===== src/rtl/cim_drain.sv =====
// Drain engine for a CiM cell group: snapshots N_GROUP accumulator words, streams them
// out in index order over valid/ready, pulses a clear back to the group and reports the sum.
module cim_drain #(
  parameter int N_GROUP    = 12,
  parameter int DATA_WIDTH = 32,
  localparam int IDX_WIDTH = (N_GROUP > 1) ? $clog2(N_GROUP) : 1,
  localparam int SUM_WIDTH = DATA_WIDTH + $clog2(N_GROUP) + 1
) (
  input  logic                               clk,
  input  logic                               rst,
  input  logic                               start_i,
  input  logic [N_GROUP-1:0][DATA_WIDTH-1:0] acc_i,
  output logic                               busy_o,
  output logic                               clear_o,
  output logic                               m_valid_o,
  input  logic                               m_ready_i,
  output logic [DATA_WIDTH-1:0]              m_data_o,
  output logic [IDX_WIDTH-1:0]               m_idx_o,
  output logic                               m_last_o,
  output logic                               done_o,
  output logic [SUM_WIDTH-1:0]               sum_o
);

  // Output handshake: a beat transfers on a cycle where m_valid_o && m_ready_i.
  // Once raised, m_valid_o and the beat payload hold until that transfer happens.

  typedef enum logic {
    IDLE   = 1'b0,
    STREAM = 1'b1
  } state_t;

  localparam logic [IDX_WIDTH-1:0] LAST_IDX = IDX_WIDTH'(N_GROUP - 1);

  state_t                             state;
  logic [N_GROUP-1:0][DATA_WIDTH-1:0] snap;
  logic [IDX_WIDTH-1:0]               idx;
  logic [SUM_WIDTH-1:0]               run_sum;

  logic                               streaming;
  logic                               at_last;
  logic [DATA_WIDTH-1:0]              cur_word;
  logic [SUM_WIDTH-1:0]               cur_word_ext;

  assign streaming    = (state == STREAM);
  assign at_last      = (idx == LAST_IDX);
  assign cur_word     = snap[idx];
  assign cur_word_ext = SUM_WIDTH'(cur_word);

  // busy_o is the state itself, which also serves as the FSM debug view.
  assign busy_o    = streaming;
  assign m_valid_o = streaming;
  assign m_data_o  = streaming ? cur_word : '0;
  assign m_idx_o   = streaming ? idx : '0;
  assign m_last_o  = streaming && at_last;

  always_ff @(posedge clk) begin
    if (rst) begin
      state   <= IDLE;
      snap    <= '0;
      idx     <= '0;
      run_sum <= '0;
      sum_o   <= '0;
      done_o  <= 1'b0;
      clear_o <= 1'b0;
    end else begin
      done_o  <= 1'b0;
      clear_o <= 1'b0;
      case (state)
        IDLE: begin
          if (start_i) begin
            snap    <= acc_i;
            idx     <= '0;
            run_sum <= '0;
            clear_o <= 1'b1;
            state   <= STREAM;
          end
        end
        STREAM: begin
          // start_i is deliberately not looked at here, even on the final beat.
          if (m_ready_i) begin
            if (at_last) begin
              sum_o  <= run_sum + cur_word_ext;
              done_o <= 1'b1;
              state  <= IDLE;
            end else begin
              idx     <= idx + 1'b1;
              run_sum <= run_sum + cur_word_ext;
            end
          end
        end
        default: state <= IDLE;
      endcase
    end
  end

  a_stall_stable: assert property (@(posedge clk) disable iff (rst)
    (m_valid_o && !m_ready_i) |=> (m_valid_o && $stable(m_data_o) && $stable(m_idx_o) && $stable(m_last_o)));

  a_clear_in_stream: assert property (@(posedge clk) disable iff (rst)
    clear_o |-> busy_o);

  a_done_idle: assert property (@(posedge clk) disable iff (rst)
    done_o |-> !busy_o);

endmodule


===== config.mk =====
export PLATFORM = asap7
export DESIGN_NAME = cim_drain
export DESIGN_NICKNAME = d
export VERILOG_FILES = /design/src/rtl/cim_drain.sv
export SDC_FILE = /design/constraint.sdc
export NUM_CORES = 1
export LEC_CHECK = 0
export BUFFER_PORTS_ARGS = -buffer_cell BUFx4_ASAP7_75t_R
export CAP_MARGIN = 30
export CORE_ASPECT_RATIO = 0.7
export CORE_MARGIN = 0.75
export CORE_UTILIZATION = 58
export CORNER = TC
export DETAILED_ROUTE_END_ITERATION = 16
export HOLD_SLACK_MARGIN = 12.0
export PLACE_DENSITY = 0.81
export REMOVE_ABC_BUFFERS = 1
export SETUP_SLACK_MARGIN = 50.0
export SLEW_MARGIN = 20
export SYNTH_ARGS = -nofsm -noshare
export SYNTH_HDL_FRONTEND = slang
export SYNTH_SLANG_ARGS = --single-unit
export TNS_END_PERCENT = 30

===== constraint.sdc =====
# times in ps, capacitances in fF
create_clock -name clk -period 670 [get_ports clk]
set_input_delay 134 -clock clk [delete_from_list [all_inputs] [get_ports clk]]
set_output_delay 134 -clock clk [all_outputs]
set_load 2 [all_outputs]

==> summary.md, run 1 <==
| Metric | Value |
|---|---|
| Pin count of the biggest net entering global routing | `130` |
| Startpoint class of the critical path | `flop` |
| Vias in the first global route | `24,553` |
| Slowest stage delay, CP | `79 ps` |
| Slew @ Worst Pin | `238 ps` |
| Uppermost routed layer | `M6` |
| CP Buf/Inv Count | `2` |
| Synth Cell Area | `357 um2` |
| Die area | `693 um2` |
| Pwr Density | `4860 nW/um2` |
| Family with the most delay on the worst path | `simple AND/OR/NAND/NOR gates` |
| CP max stage cell | `DFFHQNx3` |
| Clock Sinks | `465` |
| DR pass1 iterations | `4` |
| WP data required | `751 ps` |
| Crit path arrival time | `706 ps` |
| Seq/Total Area, Yosys | `0.380` |
| Final WL | `8820 um` |
| Ys Warns | `1` |
| Final Hold Vio Count | `0` |
| Die height | `22.3 um` |
| Post-route setup slack | `45.3 ps` |
| ANT cells | `0` |
| Maxcap violations | `0` |
| Antenna viol nets, final | `0` |
| Most frequent CP cell | `OR3x1` |
| Worst hold slack | `51.9 ps` |
| FILL cells | `3,019` |
| DP Worst Slack | `35.4 ps` |
| # H-tree levels | `1` |
| Die span in x | `31.1 um` |
| Crit path kind | `flop to flop` |
| Port Buffers | `465` |
| M3 routed WL | `4160 um` |
| Max-slew headroom | `0.257` |
| Syn Inst Count | `2,638` |
| DRC viols | `0` |
| Final core utilization | `0.677` |
| Fin. max-slew vios | `0` |
| M4 routed WL | `1060 um` |
| Outcome | `complete, no violations` |
| Syn_area_per_cell | `0.135 um2` |
| Clk Latency, worst-skew pair | `104 ps` |
| Crit path time final | `625 ps` |
| Hold Path Class | `flop to flop` |
| Core footprint | `607 um2` |
| Final Cycle Share | `0.932` |
| M2 Wirelength | `3260 um` |
| Root Buffer | `BUFx8` |
| Initial DRC count | `924` |
| # nets final | `3,351` |
| Routability Congestion | `0.589` |
| Peak VDD IR | `2.52 mV` |
| Routed via count | `27,020` |
| Fmax | `1600 MHz` |
| Fraction of layout cells with a size suffix above 1 | `0.479` |
| Number of synthesized register bits | `465` |
| Top Ports | `466` |
| Crit-path cells | `BUFx12f, BUFx10, AND2x4, AO21x1, AOI22x1, AOI21x1, XNOR2x2, OR4x1, OR2x2, OR3x1, OA211x2, OR3x1, XOR2x2, AO22x2` |
| Clock skew | `15.8 ps` |
| Congestion Overflow GR | `0` |
| Synth-to-layout area growth | `15.2%` |
| First-pass GRT wire length | `13,200 um` |
| Row count | `76` |
| DP Wirelength | `6180 um` |
| Setup violators final | `0` |
| Avg WL per Cell | `2.78 um` |
| CP max FO | `64` |
| Leak | `379 nW` |
| Clock tree buffer depth | `3` |
| Total power | `2.00 mW` |
| RSZ-0062 raised after global routing | `false` |
| Starting density of the core | `0.588` |
| Vias per inst | `8.53` |
| Library cells used by synthesis | `48` |
| Clock buffer count from CTS | `24` |
| CTS tree | `built` |
| Total global-route track usage | `0.146` |
| Clock-pin slew on the worst setup and hold paths | `19 ps` |
| Setup crit end kind | `flop` |
==> report_power, final <==
part	leakage [nW]	switching (mW)	total (mW)	internal, mW
Sequential	105	0.0433	0.932	0.889
Clock	16.7	0.296	0.622	0.326
Combinational	258	0.199	0.444	0.245
Total	379	0.539	2.00	1.46
==> per-stage QoR <==
stage	instance area [um2]	TNS, ps	instances
4_1_cts	408	0	3148
6_report	411	0	3169
3_3_place_gp	396	0	3102
3_5_place_dp	397	0	3104
5_1_grt	411	0	3169
2_1_floorplan	338	-888294	2406
==> logic make-up after synthesis <==
kind of cell               share of synthesized area
DFF                                            0.380
adders and majority gates                    0.00940
buffers and inverters                         0.0670
xor gates and xnor gates                      0.0318
AOI/OAI and AO/OA                              0.306
and+or+nand+nor                                0.206
==> path summary, 6_finish.rpt <==
path	cells past startpoint	slack [ps]	start	to
worst max-delay path	14	45	idx[0]	sum_o[34]
worst min-delay path	1	52	sum_o[36]	sum_o[36]
worst min register to register	1	52	sum_o[36]	sum_o[36]
worst max register to register	14	45	idx[0]	sum_o[34]
==> layout make-up <==
class                           instances  area [um2]  share of cell area
Clock buffer                           36        10.1              0.0245
Clock inverter                          6        1.11             0.00270
Inverter                              111        5.07              0.0123
Multi-Input combinational cell       1830         198               0.481
Sequential cell                       465         136               0.330
Tap cell                              191        5.57              0.0136
Timing Repair Buffer                  529        55.8               0.136
Timing Repair inverter                  1      0.0875            0.000213
==> cells in the final DEF, fill, tap and decap left out, drive strengths merged, types with 5 or more instances in the layout <==
cell type	n
BUF	565
DFFHQN	465
NAND2	451
OA211	430
AND2	157
AO21	152
INV	116
XNOR2	65
NOR2	64
OA21	63
OR2	55
OR3	46
OAI22	44
OAI21	29
AOI21	29
AO221	28
AOI22	27
AND3	27
MAJ	24
AOI221	21
OR4	21
AO22	19
OA31	17
AO33	12
OA22	8
AOI211	8
NOR3	6
AO32	6
XOR2	5
==> Yosys cell counts (all sizes together) <==
library cell | instances | area, um2
AND2 | 157 | 13.7
AND3 | 27 | 2.38
AND4 | 2 | 0.204
AO21 | 152 | 13.3
AO211 | 4 | 0.933
AO22 | 19 | 2.51
AO221 | 28 | 4.08
AO31 | 3 | 0.700
AO32 | 6 | 0.700
AO33 | 12 | 1.75
AOI21 | 29 | 3.38
AOI211 | 8 | 1.40
AOI22 | 27 | 3.94
AOI221 | 21 | 4.29
BUF | 232 | 18.9
DFFHQN | 465 | 136
FA | 1 | 0.204
INV | 111 | 4.99
MAJ | 24 | 3.15
NAND2 | 451 | 39.5
NOR2 | 64 | 5.60
NOR3 | 6 | 0.962
OA21 | 63 | 6.43
OA211 | 430 | 50.2
OA22 | 8 | 1.17
OA221 | 2 | 0.467
OA222 | 1 | 0.175
OA31 | 17 | 3.72
OA33 | 1 | 0.146
OAI21 | 29 | 3.38
OAI22 | 44 | 6.42
OR2 | 55 | 4.81
OR3 | 46 | 4.02
OR4 | 21 | 2.14
OR5 | 2 | 0.233
XNOR2 | 65 | 10.5
XOR2 | 5 | 0.802
==> worst register-to-register path: cells and delay by family (launching register included) <==
family                    cells  stage delay, ps
xor gates and xnor gates      2              79
DFF                           1              79
buffers and inverters         2              80
AOI/OAI and AO/OA             5             139
and+or+nand+nor               5             231
==> routing by layer <==
| metal | track usage | vias to the layer above |
|---|---|---|
| M7 | 0 | - |
| M6 | 0 | 0 |
| M5 | 0.0297 | 4 |
| M4 | 0.0409 | 364 |
| M3 | 0.291 | 2031 |
| M2 | 0.353 | 14625 |
| M1 | - | 9996 |
==> flip-flops by register name (all words and copies together) (netlist names) <==
| name | count |
|---|---|
| done_o | 1 |
| idx | 4 |
| run_sum | 37 |
| busy_o | 1 |
| sum_o | 37 |
| clear_o | 1 |
| snap | 384 |
==> repair_timing <==
item                       4_1_cts  5_1_grt
pin swaps                        0        9
setup endpoints to repair        1       19
gates resized for setup          5        9
hold buffers                     0        0
gates cloned                     0        2
setup buffers                    2       17
hold endpoints to repair         0        0
No activity file was read; power rests on OpenSTA's default activity.
==> inputs of run 2 (changes only) <==
--- a/config.mk
+++ b/config.mk
@@ -12,4 +12,5 @@
 export CORE_UTILIZATION = 58
 export CORNER = TC
+export CTS_BUF_LIST = BUFx4_ASAP7_75t_R BUFx8_ASAP7_75t_R BUFx16f_ASAP7_75t_R
 export DETAILED_ROUTE_END_ITERATION = 16
 export HOLD_SLACK_MARGIN = 12.0
@@ -17,5 +18,4 @@
 export REMOVE_ABC_BUFFERS = 1
 export SETUP_SLACK_MARGIN = 50.0
-export SLEW_MARGIN = 20
 export SYNTH_ARGS = -nofsm -noshare
 export SYNTH_HDL_FRONTEND = slang
==> constraint.sdc (replaced) <==
# times in ps, capacitances in fF
create_clock -name clk -period 670 [get_ports clk]
set_input_delay 0 -clock clk [delete_from_list [all_inputs] [get_ports clk]]
set_output_delay 0 -clock clk [all_outputs]
set_load 2 [all_outputs]
==> summary.md, run 2 (synthesis results as in run 1) <==
| Metric | Value |
|---|---|
| First-pass GRT wire length | `15,000 um (was 13,200 um)` |
| R2R setup slack | `52 ps (was 45 ps)` |
| Clock skew | `14.4 ps (was 15.8 ps)` |
| Die span in x | `31.1 um (unchanged)` |
| Crit-path cells | `BUFx12f, BUFx12f, AND2x2, AO21x1, AOI22x1, AO21x2, XNOR2x1, OR4x1, OR2x2, OR3x1, OA211x2, OR3x1, XOR2x2, AO22x2 (was BUFx12f, BUFx10, AND2x4, AO21x1, AOI22x1, AOI21x1, XNOR2x2, OR4x1, OR2x2, OR3x1, OA211x2, OR3x1, XOR2x2, AO22x2)` |
| Peak VDD IR | `2.54 mV (was 2.52 mV)` |
| Final Cycle Share | `0.923 (was 0.932)` |
| ANT cells | `0 (unchanged)` |
| Placement Cell Area | `397 um2 (about the same)` |
| Most common cell after layout, fill and taps aside | `BUFx2 (was BUFx4)` |
| Root Buffer | `BUFx8 (unchanged)` |
| Biggest register | `snap (unchanged)` |
| Worst hold stages | `5 (was 1)` |
| CP max stage cell | `DFFHQNx3 (unchanged)` |
| Synth-to-layout area growth | `43.4% (was 15.2%)` |
| Crit path arrival time | `698 ps (was 706 ps)` |
| Row count | `76 (unchanged)` |
| Max-slew headroom | `0.162 (was 0.257)` |
| Final Instance Count excl. Fillers | `4,567 (was 3,169)` |
| Biggest registers after layout | `snap: 384 flops, run_sum: 37 flops, sum_o: 37 flops (unchanged)` |
| Congestion Overflow GR | `0 (unchanged)` |
| Clk Latency, worst-skew pair | `103 ps (was 104 ps)` |
| Fin. max-slew vios | `0 (unchanged)` |
| Pin count of the biggest net entering global routing | `189 (was 130)` |
| Setup crit end kind | `flop (unchanged)` |
| Final core utilization | `0.842 (was 0.677)` |
| DR pass1 iterations | `4 (unchanged)` |
| Clock tree buffer depth | `3 (unchanged)` |
| R2R depth | `14 (unchanged)` |
| DP Wirelength | `6260 um (was 6180 um)` |
| Hold Path Class | `primary input to flop (was flop to flop)` |
| CP max FO | `52 (was 64)` |
| Port Buffers | `465 (unchanged)` |
| Antenna viol nets, final | `0 (unchanged)` |
| Clock buffer count from CTS | `24 (unchanged)` |
| Crit path time final | `618 ps (was 625 ps)` |
| Finished Cell Area | `512 um2 (was 411 um2)` |
| Die area | `693 um2 (unchanged)` |
| Pwr Density | `4220 nW/um2 (was 4860 nW/um2)` |
| Maxcap violations | `0 (unchanged)` |
| Total global-route track usage | `0.166 (was 0.146)` |
| Vias in the first global route | `28,479 (was 24,553)` |
| Die height | `22.3 um (unchanged)` |
| Launch point of the worst reg-to-reg path | `idx[0] (unchanged)` |
| Placed cell count | `3,111 (was 3,104)` |
| # H-tree levels | `1 (unchanged)` |
| Core footprint | `607 um2 (unchanged)` |
| Critical Path Source | `idx[0] (unchanged)` |
| Outcome | `finished, violations left (was complete, no violations)` |
| Clock-pin slew on the worst setup and hold paths | `28 ps (was 19 ps)` |
| Failing checks | `hold timing` |
| WP data required | `750 ps (was 751 ps)` |
| Slew @ Worst Pin | `268 ps (was 238 ps)` |
| Initial DRC count | `877 (was 924)` |
| Setup violators final | `0 (unchanged)` |
| Final WL | `12,100 um (was 8820 um)` |
| Fraction of layout cells with a size suffix above 1 | `0.645 (was 0.479)` |
| Avg WL per Cell | `2.64 um (was 2.78 um)` |
| Crit path kind | `flop to flop (unchanged)` |
| Routability Congestion | `0.606 (was 0.589)` |
| Top Ports | `466 (unchanged)` |
| RSZ-0062 raised after global routing | `false (unchanged)` |
| Sw Pwr | `0.605 mW (was 0.539 mW)` |
| Starting density of the core | `0.588 (unchanged)` |
| Routed via count | `35,321 (was 27,020)` |
| Switching part of the total | `0.280 (was 0.270)` |
| Leading cell types in the layout, fill and taps excluded | `BUFx2, BUFx4, DFFHQNx1 (was BUFx4, DFFHQNx1, NAND2x1)` |
| # nets final | `4,747 (was 3,351)` |
| R2R Path End | `sum_o[34] (unchanged)` |
| Gate power share | `0.284 (was 0.222)` |
| Crit path to | `sum_o[34] (unchanged)` |
| Worst hold slack | `-12.3 ps (was 51.9 ps)` |
| Final Hold Vio Count | `252 (was 0)` |
| Clk pwr share | `0.282 (was 0.311)` |
| DRC viols | `0 (unchanged)` |
| Vias per inst | `7.73 (was 8.53)` |
| Max reg flops | `384 (unchanged)` |
| Clock Sinks | `465 (unchanged)` |
| Fmax | `1620 MHz (was 1600 MHz)` |
| Startpoint class of the critical path | `flop (unchanged)` |
| Leak | `484 nW (was 379 nW)` |
| CTS tree | `built (unchanged)` |
| Sequential share of power | `0.433 (was 0.466)` |
| TNS Setup | `0 ps (unchanged)` |
| Slowest stage delay, CP | `86 ps (was 79 ps)` |
| Pint | `1.55 mW (was 1.46 mW)` |
## run 2: changes by cell type in the layout (fill, tap and decap cells not counted), sizes merged
cell     change
CKINVDC      -2
INV          +4
BUF       +1396
## run 2: cell type report
type | count | area, um2
Clock buffer | 36 | 9.72
Timing Repair Buffer | 1925 | 157
Clock inverter | 8 | 0.598
Sequential cell | 465 | 136
Inverter | 111 | 5.07
Fill cell | 2212 | 95.7
Timing Repair inverter | 1 | 0.0875
Tap cell | 191 | 5.57
Multi-Input combinational cell | 1830 | 197
## run 2: how the worst min path moves through the flow
| stage | start | end | slack, ps |
|---|---|---|---|
| global route | acc_i[0] | snap[0] | -15 |
| detailed placement | start_i | busy_o | 30 |
| finish | acc_i[235] | snap[235] | -12 |
| floorplan | rst | idx[1] | -5 |
| global placement | start_i | busy_o | 30 |
| CTS | acc_i[173] | snap[173] | -62 |
## run 2: worst max-delay path, delay by kind of cell, from the launching register on
kind / cells / cell delay (ps)
AOI/OAI and AO/OA: 5 / 143
buffers and inverters: 2 / 70
DFF: 1 / 86
xor gates and xnor gates: 2 / 64
and+or+nand+nor: 5 / 187
## run 2: repair_timing
item,4_1_cts,5_1_grt
hold buffers,634,762
endpoints found under the setup margin,2,8
cloned,0,2
pin swaps,2,3
resized for setup,9,9
setup buffers,5,6
hold endpoints to repair,415,417
## run 2: power by group through the flow
| stage | combinational, mW | sequential, mW | clock, mW |
|---|---|---|---|
| 2_1_floorplan | 0.539 | 0.961 | 0 |
| 3_3_place_gp | 0.426 | 0.961 | 0 |
| 3_5_place_dp | 0.430 | 0.962 | 0 |
| 4_1_cts | 0.503 | 0.935 | 0.599 |
| 5_1_grt | 0.632 | 0.938 | 0.623 |
| 6_report | 0.614 | 0.936 | 0.609 |
## run 2: routing by layer
layer,vias to the layer above,track usage,routed length [um]
M5,10,0.0315,568
M3,3210,0.353,6340
M1,12788,-,-
M7,-,0,4
M6,2,0,2
M4,620,0.0375,1530
M2,18691,0.381,3620
## run 2: through the flow
step           power (mW)  worst slack [ps]
2_1_floorplan        1.50             -2211
3_3_place_gp         1.39              36.1
3_5_place_dp         1.39              25.3
4_1_cts              2.04              60.7
5_1_grt              2.19              51.3
6_report             2.16              51.5
==> inputs of run 3 (changes only) <==
ABC_AREA = 1   (was unset)
PLACE_DENSITY = 0.8   (was 0.81)
==> summary.md, run 3 <==
| Metric | Value |
|---|---|
| Outcome | `finished, violations left (unchanged)` |
| Max-slew headroom | `-0.116 (was 0.162)` |
| Avg WL per Cell | `2.70 um (was 2.64 um)` |
| Final core utilization | `0.839 (was 0.842)` |
| Port Buffers | `465 (unchanged)` |
| # H-tree levels | `1 (unchanged)` |
| Sw Pwr | `0.660 mW (was 0.605 mW)` |
| Post-synth ARST share | `0 (unchanged)` |
| Clock buffer count from CTS | `25 (was 24)` |
| Leading cell types in the layout, fill and taps excluded | `BUFx2, BUFx4, DFFHQNx1 (unchanged)` |
| RSZ-0062 raised after global routing | `false (unchanged)` |
| Ys Warns | `1 (unchanged)` |
| First-pass GRT wire length | `16,500 um (was 15,000 um)` |
| Clock-pin slew on the worst setup and hold paths | `23 ps (was 28 ps)` |
| DRC viols | `0 (unchanged)` |
| Top Ports | `466 (unchanged)` |
| WP data required | `746 ps (was 750 ps)` |
| Maxcap violations | `0 (unchanged)` |
| DR pass1 iterations | `5 (was 4)` |
| Count leader, synth | `DFFHQNx1 (unchanged)` |
| Clk Latency, worst-skew pair | `105 ps (was 103 ps)` |
| Clock skew | `14.5 ps (was 14.4 ps)` |
| Placement Cell Area | `424 um2 (was 397 um2)` |
| Clk pwr share | `0.282 (about the same)` |
| Slew @ Worst Pin | `357 ps (was 268 ps)` |
| Total global-route track usage | `0.172 (was 0.166)` |
| Crit path time final | `604 ps (was 618 ps)` |
| Crit path arrival time | `680 ps (was 698 ps)` |
| Resize count post-CTS | `0 (was 9)` |
| Gate power share | `0.294 (was 0.284)` |
| Syn Inst Count | `3,014 (was 2,638)` |
| Clock tree buffer depth | `3 (unchanged)` |
| Top cells by count, synth | `DFFHQNx1, NAND2x1, OA211x2 (unchanged)` |
| Fmax | `1650 MHz (was 1620 MHz)` |
| Finished Cell Area | `551 um2 (was 512 um2)` |
| Congestion Overflow GR | `0 (unchanged)` |
| Core footprint | `657 um2 (was 607 um2)` |
| Pwr Density | `4000 nW/um2 (was 4220 nW/um2)` |
| Final Cycle Share | `0.902 (was 0.923)` |
| Routability Congestion | `0.635 (was 0.606)` |
| Switching part of the total | `0.299 (was 0.280)` |
| Setup violators final | `0 (unchanged)` |
| Peak VDD IR | `2.34 mV (was 2.54 mV)` |
| Max reg flops | `384 (unchanged)` |
| Vias in the first global route | `31,156 (was 28,479)` |
| Sequential share of power | `0.424 (was 0.433)` |
| Vias per inst | `7.62 (was 7.73)` |
| Worst hold slack | `-12.7 ps (was -12.3 ps)` |
| Number of synthesized register bits | `465 (unchanged)` |
| Synth-to-layout area growth | `43.0% (was 43.4%)` |
| Final WL | `13,800 um (was 12,100 um)` |
| Final Hold Vio Count | `190 (was 252)` |
| Pint | `1.54 mW (was 1.55 mW)` |
| Syn_area_per_cell | `0.128 um2 (was 0.135 um2)` |
| Starting density of the core | `0.586 (was 0.588)` |
| Synth top area share | `0.352 (was 0.380)` |
| Crit path kind | `flop to flop (unchanged)` |
| Die span in x | `32.3 um (was 31.1 um)` |
| Pin count of the biggest net entering global routing | `202 (was 189)` |
| Die height | `23.1 um (was 22.3 um)` |
| Synth Cell Area | `385 um2 (was 357 um2)` |
| Placed cell count | `3,505 (was 3,111)` |
| Hold Path Class | `primary input to flop (unchanged)` |
| Yosys top cell by area | `DFFHQNx1 (unchanged)` |
| Initial DRC count | `915 (was 877)` |
| Leak | `516 nW (was 484 nW)` |
| ANT cells | `0 (unchanged)` |
| Fraction of layout cells with a size suffix above 1 | `0.576 (was 0.645)` |
| Setup crit end kind | `flop (unchanged)` |
| Library cells used by synthesis | `44 (was 48)` |
| Row count | `79 (was 76)` |
| # nets final | `5,304 (was 4,747)` |
| Leading post-synthesis cells by cell area | `DFFHQNx1, NAND2x1, OA211x2 (was DFFHQNx1, OA211x2, NAND2x1)` |
| Most common cell after layout, fill and taps aside | `BUFx2 (unchanged)` |
| Dominant synthesized flop cell | `DFFHQNx1 (unchanged)` |
| Root Buffer | `BUFx8 (unchanged)` |
| Startpoint class of the critical path | `flop (unchanged)` |
| Routed via count | `39,101 (was 35,321)` |
| Die area | `745 um2 (was 693 um2)` |
| Seq/Total Area, Yosys | `0.352 (was 0.380)` |
| CTS tree | `built (unchanged)` |
| CP max FO | `27 (was 52)` |
| Biggest registers after layout | `snap: 384 flops, run_sum: 37 flops, sum_o: 37 flops (unchanged)` |
| Clock Sinks | `465 (unchanged)` |
| Antenna viol nets, final | `0 (unchanged)` |
| DP Wirelength | `7050 um (was 6260 um)` |
| Fin. max-slew vios | `57 (was 0)` |
| Biggest register | `snap (unchanged)` |
| Failing checks | `hold timing, slew limit (was hold timing)` |
| Final Instance Count excl. Fillers | `5,131 (was 4,567)` |
-- run 3: final cells by class --
| class | count | area (um2) |
|---|---|---|
| clock buffer | 35 | 9.48 |
| clock inverter | 10 | 1.18 |
| fill | 2205 | 106 |
| inverter | 292 | 13.2 |
| multi-input combinational | 2033 | 216 |
| sequential | 465 | 136 |
| tap | 198 | 5.77 |
| timing repair buffer | 2098 | 169 |
-- run 3: cell families after synthesis --
group | Yosys count | share of synthesized area
DFF | 465 | 0.352
AOI/OAI and AO/OA | 1144 | 0.338
xor gates and xnor gates | 63 | 0.0265
adders and majority gates | 3 | 0.00121
buffers and inverters | 517 | 0.0863
and+or+nand+nor | 822 | 0.196
-- run 3: layer usage --
metal,routed length [um],part of all wire,vias up,GRT usage
M4,2070,0.15,817,0.0529
M7,0,0,-,0
M1,-,-,13911,-
M5,857,0.062,16,0.0324
M3,6900,0.50,4013,0.353
M2,3990,0.29,20344,0.396
M6,16,0.0012,0,0.00133
-- run 3: worst paths after layout --
path	cells after the start	slack (ps)	start	endpoint
min	5	-13	acc_i[85]	snap[85]
max reg2reg	15	66	idx[0]	sum_o[18]
max	15	66	idx[0]	sum_o[18]
min reg2reg	1	54	sum_o[29]	sum_o[29]
-- run 3: power groups by stage --
| stage | logic, mW | clock network, mW | registers, mW |
|---|---|---|---|
| 3_5_place_dp | 0.443 | 0 | 0.959 |
| 5_1_grt | 0.664 | 0.632 | 0.936 |
| 4_1_cts | 0.523 | 0.606 | 0.932 |
| 6_report | 0.648 | 0.621 | 0.936 |
| 3_3_place_gp | 0.440 | 0 | 0.958 |
| 2_1_floorplan | 0.498 | 0 | 0.961 |
-- run 3: critical path, stage by stage, from the launching register on --
cell and delay [ps]:
DFFHQNx3 96, INVx5 40, BUFx3 66, NOR2x1 33
OAI21x1 21, AOI21x1 21, AOI21x1 49, XOR2x2 38
NAND2x1 24, NOR2x1 29, NAND2x1 25, INVx1 14
OAI21x1 16, AND3x1 43, NOR2x1 19, OAI22x1 14
-- run 3: metrics by stage --
stage | power, mW | worst slack [ps] | setup TNS [ps]
floorplan | 1.46 | -2038 | -838095
global placement | 1.40 | 76.7 | 0
detailed placement | 1.40 | 69.9 | 0
CTS | 2.06 | 65.5 | 0
global route | 2.23 | 55.0 | 0
finish | 2.20 | 65.5 | 0
-- run 3: repair_timing --
action,in CTS,in global routing
hold buffers,713,857
setup buffers,0,9
setup endpoints to repair,0,37
endpoints found under the hold margin,421,419
